File: src/rtl/pixel_stream_pkg.sv
// Shared types and defaults for the byte-pixel transmit path into the frame filter.
package pixel_stream_pkg;

  localparam int DEF_N     = 450;
  localparam int DEF_M     = 600;
  localparam int FRAME_PIX = DEF_N * DEF_M;

  typedef logic [7:0] pixel_t;

  typedef enum logic [1:0] {
    IDLE,
    SEND,
    FLUSH,
    GAP
  } tx_state_t;

endpackage

File: src/rtl/pixel_frame_tx_if.sv
// Upstream valid/ready byte stream feeding pixel_frame_tx.
interface pixel_frame_tx_if;
  import pixel_stream_pkg::*;

  pixel_t s_data;
  logic   s_valid;
  logic   s_ready;

  modport master (output s_data, output s_valid, input s_ready);
  modport slave  (input s_data, input s_valid, output s_ready);

endinterface

File: src/rtl/pixel_sync_fifo.sv
// Single-clock pixel FIFO with occupancy count; ready is registered and low in reset.
module pixel_sync_fifo
  import pixel_stream_pkg::*;
#(
  parameter int DEPTH = 16,
  parameter int CW    = $clog2(DEPTH) + 1
) (
  input  logic          clk,
  input  logic          rst,
  input  logic          push,
  input  pixel_t        din,
  output logic          ready,
  input  logic          pop,
  output pixel_t        dout,
  output logic          empty,
  output logic [CW-1:0] count
);

  localparam int AW = $clog2(DEPTH);

  pixel_t          mem [DEPTH];
  logic [AW-1:0]   wr_ptr;
  logic [AW-1:0]   rd_ptr;
  logic [CW-1:0]   count_nx;
  logic            do_push;
  logic            do_pop;

  assign empty   = (count == '0);
  assign do_push = push && ready;
  assign do_pop  = pop && !empty;
  assign dout    = mem[rd_ptr];

  always_comb begin
    count_nx = count;
    case ({do_push, do_pop})
      2'b10:   count_nx = count + CW'(1);
      2'b01:   count_nx = count - CW'(1);
      default: count_nx = count;
    endcase
  end

  always_ff @(posedge clk) begin
    if (rst) begin
      wr_ptr <= '0;
      rd_ptr <= '0;
      count  <= '0;
      ready  <= 1'b0;
    end else begin
      if (do_push) wr_ptr <= wr_ptr + AW'(1);
      if (do_pop)  rd_ptr <= rd_ptr + AW'(1);
      count <= count_nx;
      ready <= (count_nx != CW'(DEPTH));
    end
  end

  // Storage carries no reset; only pointers and occupancy define validity.
  always_ff @(posedge clk) begin
    if (do_push) mem[wr_ptr] <= din;
  end

endmodule

File: src/rtl/pixel_frame_tx.sv
// Frame transmitter: buffers upstream bytes and sends whole N*M frames as one data_valid run.
// Optional PIXEL_TX_CHECKSUM_EN adds a per-frame mod-2^16 byte sum output (frame_sum).
module pixel_frame_tx
  import pixel_stream_pkg::*;
#(
  parameter int N          = DEF_N,
  parameter int M          = DEF_M,
  parameter int FIFO_DEPTH = 16,
  parameter int PREFILL    = 8,
  parameter int GAP_CYCLES = 4,
  parameter int BUSY_QUIET = 4
) (
  input  logic            clk,
  input  logic            rst,
  pixel_frame_tx_if.slave s,
  input  logic            busy_in,
  output pixel_t          Dout,
  output logic            data_valid,
  output logic            frame_done,
  output logic            err_underrun,
  output logic [15:0]     frame_cnt
`ifdef PIXEL_TX_CHECKSUM_EN
  ,
  output logic [15:0]     frame_sum
`endif
);

  localparam int FRAME_N = N * M;
  localparam int PIX_W   = $clog2(FRAME_N);
  localparam int CNT_W   = $clog2(FIFO_DEPTH) + 1;
  localparam int QW      = $clog2(BUSY_QUIET + 1);
  localparam int GW      = (GAP_CYCLES > 1) ? $clog2(GAP_CYCLES) : 1;

  function automatic logic [QW-1:0] quiet_sat_inc(input logic [QW-1:0] q);
    return (q == QW'(BUSY_QUIET)) ? q : q + QW'(1);
  endfunction

`ifdef PIXEL_TX_CHECKSUM_EN
  function automatic logic [15:0] sum_wrap_add(input logic [15:0] acc, input pixel_t b);
    return acc + 16'(b);
  endfunction

  logic [15:0] run_sum;
`endif

  tx_state_t        state;
  logic [QW-1:0]    quiet_cnt;
  logic [QW-1:0]    quiet_nx;
  logic [PIX_W-1:0] pix_cnt;
  logic [GW-1:0]    gap_cnt;
  logic             done_p1;
  logic             go;
  logic             last;
  logic             pop;
  logic             fifo_ready;
  logic             fifo_empty;
  logic [CNT_W-1:0] fifo_count;
  pixel_t           fifo_dout;

  assign s.s_ready = fifo_ready;

  pixel_sync_fifo #(
    .DEPTH (FIFO_DEPTH),
    .CW    (CNT_W)
  ) u_fifo (
    .clk   (clk),
    .rst   (rst),
    .push  (s.s_valid),
    .din   (s.s_data),
    .ready (fifo_ready),
    .pop   (pop),
    .dout  (fifo_dout),
    .empty (fifo_empty),
    .count (fifo_count)
  );

  // The start decision includes this cycle's busy_in so the first byte follows the last quiet cycle directly.
  always_comb begin
    quiet_nx = busy_in ? '0 : quiet_sat_inc(quiet_cnt);
    go       = (quiet_nx == QW'(BUSY_QUIET)) && (fifo_count >= CNT_W'(PREFILL));
    last     = (pix_cnt == PIX_W'(FRAME_N - 1));
    pop      = 1'b0;
    case (state)
      IDLE:        pop = go;
      SEND, FLUSH: pop = !fifo_empty;
      default:     pop = 1'b0;
    endcase
  end

  always_ff @(posedge clk) begin
    if (rst) begin
      state        <= IDLE;
      quiet_cnt    <= '0;
      pix_cnt      <= '0;
      gap_cnt      <= '0;
      Dout         <= '0;
      data_valid   <= 1'b0;
      done_p1      <= 1'b0;
      frame_done   <= 1'b0;
      err_underrun <= 1'b0;
      frame_cnt    <= '0;
`ifdef PIXEL_TX_CHECKSUM_EN
      run_sum      <= '0;
      frame_sum    <= '0;
`endif
    end else begin
      data_valid <= 1'b0;
      done_p1    <= 1'b0;
      frame_done <= done_p1;
      if (done_p1) begin
        frame_cnt <= frame_cnt + 16'd1;
`ifdef PIXEL_TX_CHECKSUM_EN
        frame_sum <= run_sum;
`endif
      end
      case (state)
        IDLE: begin
          quiet_cnt <= quiet_nx;
          if (go) begin
            state      <= SEND;
            Dout       <= fifo_dout;
            data_valid <= 1'b1;
            pix_cnt    <= PIX_W'(1);
`ifdef PIXEL_TX_CHECKSUM_EN
            run_sum    <= 16'(fifo_dout);
`endif
          end
        end
        SEND: begin
          if (fifo_empty) begin
            err_underrun <= 1'b1;
            state        <= FLUSH;
          end else begin
            Dout       <= fifo_dout;
            data_valid <= 1'b1;
`ifdef PIXEL_TX_CHECKSUM_EN
            run_sum    <= sum_wrap_add(run_sum, fifo_dout);
`endif
            if (last) begin
              state     <= GAP;
              pix_cnt   <= '0;
              gap_cnt   <= '0;
              quiet_cnt <= '0;
              done_p1   <= 1'b1;
            end else begin
              pix_cnt <= pix_cnt + PIX_W'(1);
            end
          end
        end
        FLUSH: begin
          // Drain the rest of the aborted frame so the next frame starts on a boundary.
          if (!fifo_empty) begin
            if (last) begin
              state     <= GAP;
              pix_cnt   <= '0;
              gap_cnt   <= '0;
              quiet_cnt <= '0;
            end else begin
              pix_cnt <= pix_cnt + PIX_W'(1);
            end
          end
        end
        GAP: begin
          if (gap_cnt == GW'(GAP_CYCLES - 1)) state <= IDLE;
          else                                gap_cnt <= gap_cnt + GW'(1);
        end
        default: state <= IDLE;
      endcase
    end
  end

endmodule

File: src/flat_wrapper.sv
// flat-port wrapper written by rule: the top's interface ports become plain ports
module pixel_frame_tx_flat import pixel_stream_pkg::*;
#(
  parameter int N          = DEF_N,
  parameter int M          = DEF_M,
  parameter int FIFO_DEPTH = 16,
  parameter int PREFILL    = 8,
  parameter int GAP_CYCLES = 4,
  parameter int BUSY_QUIET = 4
)
  (clk, rst, busy_in, Dout, data_valid, frame_done, err_underrun, frame_cnt, s_s_data, s_s_valid, s_s_ready);
  pixel_frame_tx_if s_i ();
  input  logic clk;
  input  logic rst;
  input  logic busy_in;
  output pixel_t Dout;
  output logic data_valid;
  output logic frame_done;
  output logic err_underrun;
  output logic [15:0] frame_cnt;
  input wire logic [$bits(s_i.s_data)-1:0] s_s_data;
  input wire logic [$bits(s_i.s_valid)-1:0] s_s_valid;
  output wire logic [$bits(s_i.s_ready)-1:0] s_s_ready;
  assign s_i.s_data = s_s_data;
  assign s_i.s_valid = s_s_valid;
  assign s_s_ready = s_i.s_ready;
  pixel_frame_tx #(.N(N), .M(M), .FIFO_DEPTH(FIFO_DEPTH), .PREFILL(PREFILL), .GAP_CYCLES(GAP_CYCLES), .BUSY_QUIET(BUSY_QUIET)) u_core (.clk(clk), .rst(rst), .s(s_i), .busy_in(busy_in), .Dout(Dout), .data_valid(data_valid), .frame_done(frame_done), .err_underrun(err_underrun), .frame_cnt(frame_cnt));
endmodule
File: config.mk
export PLATFORM = asap7
export DESIGN_NAME = pixel_frame_tx_flat
export DESIGN_NICKNAME = d
export VERILOG_FILES = /design/src/rtl/pixel_stream_pkg.sv /design/src/rtl/pixel_frame_tx_if.sv /design/src/rtl/pixel_sync_fifo.sv /design/src/rtl/pixel_frame_tx.sv /design/src/flat_wrapper.sv
export SDC_FILE = /design/constraint.sdc
export NUM_CORES = 1
export LEC_CHECK = 0
export ABC_AREA = 1
export ABC_CLOCK_PERIOD_IN_PS = 800
export BUFFER_PORTS_ARGS = -buffer_cell BUFx2_ASAP7_75t_R
export CAP_MARGIN = 15
export CORE_ASPECT_RATIO = 1.25
export CORE_UTILIZATION = 55
export CORNER = WC
export DETAILED_ROUTE_END_ITERATION = 6
export PLACE_DENSITY = 0.74
export SYNTH_ARGS = -nofsm -noshare
export SYNTH_HDL_FRONTEND = slang
export SYNTH_SLANG_ARGS = --single-unit
File: constraint.sdc
# times in ps, capacitances in fF
create_clock -name clk -period 800 [get_ports clk]
set_clock_uncertainty 20 [all_clocks]
set_input_delay 160 -clock clk [delete_from_list [all_inputs] [get_ports clk]]
set_output_delay 160 -clock clk [all_outputs]
set_load 2 [all_outputs]
==> run_results.csv <==
group,metric,value,unit
yosys,synth_seq_area_share,0.420,
clocking,cts_tree,"done",
flow_run,drv_cap,0,
final_layout,finish.instance_area,148,um^2
sta,rsz0062_at_grt,"false",
critical_path,path_class,"flop to flop",
routing,vias_per_cell,7.07,
placement,place_ws,109,ps
yosys,synth_top_area_frac,0.420,
yosys,synth.most_common_cell,"AO21x1",
power_and_ir_drop,power_frac_seq,0.463,
sta,post-route-period-util,0.800,
power_and_ir_drop,intPower,0.000444,W
power_and_ir_drop,peakVddDrop,1840,uV
sta,fmax,1.56,GHz
yosys,synth.area.top_cells,"DFFHQNx1 42%, AO21x1 19%, NOR2x1 11%, BUFx2 3.8%, NAND2x1 3.1%",
global_route,gr-usage-m2,0.214,
placement,placed_cells,1213,
clocking,cts.clk_slew.worst_paths,28,ps
placement,portBuffers,39,
clocking,clock_latency,129,ps
critical_path,critPathMaxFanout,5,
yosys,synth_top_flop_cell,"DFFHQNx1",
yosys,yosys_warnings,1,
clocking,clock-sinks,200,
floorplan,rows,65,
routing,firstDrtPassIters,4,
global_route,grt_pass1_vias,8238,
power_and_ir_drop,power_density,4160,nW/um^2
yosys,syn_area,139,um^2
sta,whs,65.6,ps
sta,slew_violations,0,
yosys,ys_seq_elements,200,
yosys,yosys.cell_types.count,33,
final_layout,n_antenna_cell,0,
power_and_ir_drop,power_frac_comb,0.190,
sta,slew-limit-headroom,0.0281,
global_route,grt_max_degree,65,
routing,wire_per_inst,1.92,um
yosys,yosys-top-cells-count,"303 x AO21x1, 200 x DFFHQNx1, 170 x NOR2x1",
floorplan,die_h,19.8,um
hold_path,hold_path.class,"input port to flop",
sta,final_hold_viol_count,0,
global_route,grtUsageTotal,0.0932,
clocking,ctsResizeCount,0,
floorplan,core_area,248,um^2
global_route,use_m4,0.0209,
critical_path,required,879,ps
final_layout,syn_to_final_growth,6.49,%
global_route,use_m3,0.196,
global_route,gr-total-overflow,0,
clocking,clockBufferDepth,2,
final_layout,drive_above_1_share,0.149,
yosys,yosys.area.top_type,"DFFHQNx1",
routing,dr.first_iter.drc_count,189,
global_route,top_usage_layer,"M2",
routing,drt-total-wl,2390,um
critical_path,arrival,719,ps
routing,vias,8798,
floorplan,ios,40,
sta,period_needed,640,ps
power_and_ir_drop,p_sw,0.000169,W
placement,dp_hpwl,1570,um
final_layout,nNetsFinal,1115,
power_and_ir_drop,sw_frac_of_total,0.274,
sta,setup_ws,160,ps
sta,worst_slew_pin_slew,311,ps
placement,gp_congestion,0.559,
clocking,cts.htree.levels,4,
final_layout,finalNonFillerCells,1245,
yosys,synth.avg_cell_area,0.125,um^2
floorplan,start_util,0.559,
status,status,"completed",
clocking,root_buffer,"BUFx4",
sta,tns,0,ps
placement,placed_area,140,um^2
clocking,cts_buffers,17,
critical_path,end_kind,"flop",
power_and_ir_drop,p_leak,1890,nW
yosys,synthArstFlopShare,0,
routing,drc,0,
floorplan,die_w,16.2,um
power_and_ir_drop,p_clk_frac,0.348,
sta,setup_violations,0,
floorplan,die-area,320,um^2
routing,ant_nets,0,
clocking,cts_hold_buf,0,
clocking,postCtsSetupRepairBufs,0,
yosys,synthCells,1114,
yosys,syn_nets,1127,
critical_path,startpoint_type,"flop",
global_route,grt_pass1_wl,3920,um
[state kept, by name, indices dropped and copies added (netlist names), named ones only]
signal                count
u_core.Dout               8
u_core.data_valid         1
u_core.done_p1            1
u_core.err_underrun       1
u_core.frame_cnt         16
u_core.frame_done         1
u_core.gap_cnt            2
u_core.pix_cnt           19
u_core.quiet_cnt          3
u_core.state              2
u_core.u_fifo.count       5
u_core.u_fifo.mem       128
u_core.u_fifo.rd_ptr      4
u_core.u_fifo.ready       1
u_core.u_fifo.wr_ptr      4
[cell families (layout without fill, tap and decap cells)]
family / count (synthesis) / in the layout / synth area share
xor+xnor: 4 / 4 / 0.00462
simple gates: 344 / 344 / 0.237
flops: 200 / 200 / 0.420
compound gates: 396 / 396 / 0.266
buf+inv: 169 / 170 / 0.0711
fa+ha+maj: 1 / 1 / 0.00147
[path summary, 6_finish.rpt]
kind                            cells past startpoint  slack (ps)                        startpoint                              to
worst max-delay path                               14         160  u_core.quiet_cnt[0]$_SDFFE_PP0P_  u_core.u_fifo.ready$_SDFF_PP0_
worst min-delay path                                2          66                               rst    u_core.state[0]$_SDFFE_PP0P_
worst max register to register                     14         160  u_core.quiet_cnt[0]$_SDFFE_PP0P_  u_core.u_fifo.ready$_SDFF_PP0_
worst min register to register                      1          75    u_core.pix_cnt[7]$_SDFFE_PP0P_  u_core.pix_cnt[7]$_SDFFE_PP0P_
[metal layers]
metal | wire [um] | vias up
M1 | - | 3665
M2 | 963 | 4778
M3 | 1220 | 318
M4 | 166 | 37
M5 | 45 | 0
M6 | 0 | 0
M7 | 0 | -
[metrics by stage]
step	utilization	total power [W]
floorplan	-	0.000396
global placement	0.565	0.000409
detailed placement	0.565	0.000410
CTS	0.595	0.000617
global route	0.595	0.000630
finish	0.595	0.000614
[power groups by stage]
| stage | registers, W | clock network, W | logic (W) |
|---|---|---|---|
| after floorplan | 0.000291 | 0 | 0.000105 |
| after detailed placement | 0.000293 | 0 | 0.000117 |
| final | 0.000284 | 0.000213 | 0.000117 |
| after CTS | 0.000284 | 0.000215 | 0.000117 |
| after global placement | 0.000292 | 0 | 0.000117 |
| after global routing | 0.000285 | 0.000222 | 0.000123 |
[cells in the final DEF (no fill, tap or decap), types with 4 or more instances in the layout]
cell,netlist,final
OR4x1,4,4
NOR3x1,15,15
AND2x2,21,21
OA211x2,5,5
INVx1,86,84
INVx2,5,6
AND3x1,48,48
BUFx10,0,17
OA21x2,36,36
NAND2x1,49,49
AOI21x1,34,34
BUFx2,73,45
AO21x1,303,303
OR3x1,11,11
OAI21x1,16,16
NOR2x1,170,170
NAND3x1,11,11
DFFHQNx1,200,199
BUFx24,0,4
[area by class of cell]
type                            instances  area (um^2)
Multi-Input combinational cell        745         70.6
Clock inverter                          7         1.85
Sequential cell                       200         58.3
Clock buffer                           25         5.67
Fill cell                            1318          101
Timing Repair Buffer                   46         3.37
Inverter                               92         4.18
Tap cell                              130         3.79
[worst max-delay path, cell delays in order, from the launching register on]
cell	delay [ps]
DFFHQNx1	112
INVx4	25
NAND2x2	20
NAND2x1	31
AND4x1	64
AOI21x1	29
NOR2x2	34
FAx1	60
INVx1	39
AND3x1	45
AOI21x1	21
OA21x2	50
OAI21x1	20
NOR2x1	22
AOI21x1	18
Note: power is estimated with default switching activity, not from simulation.
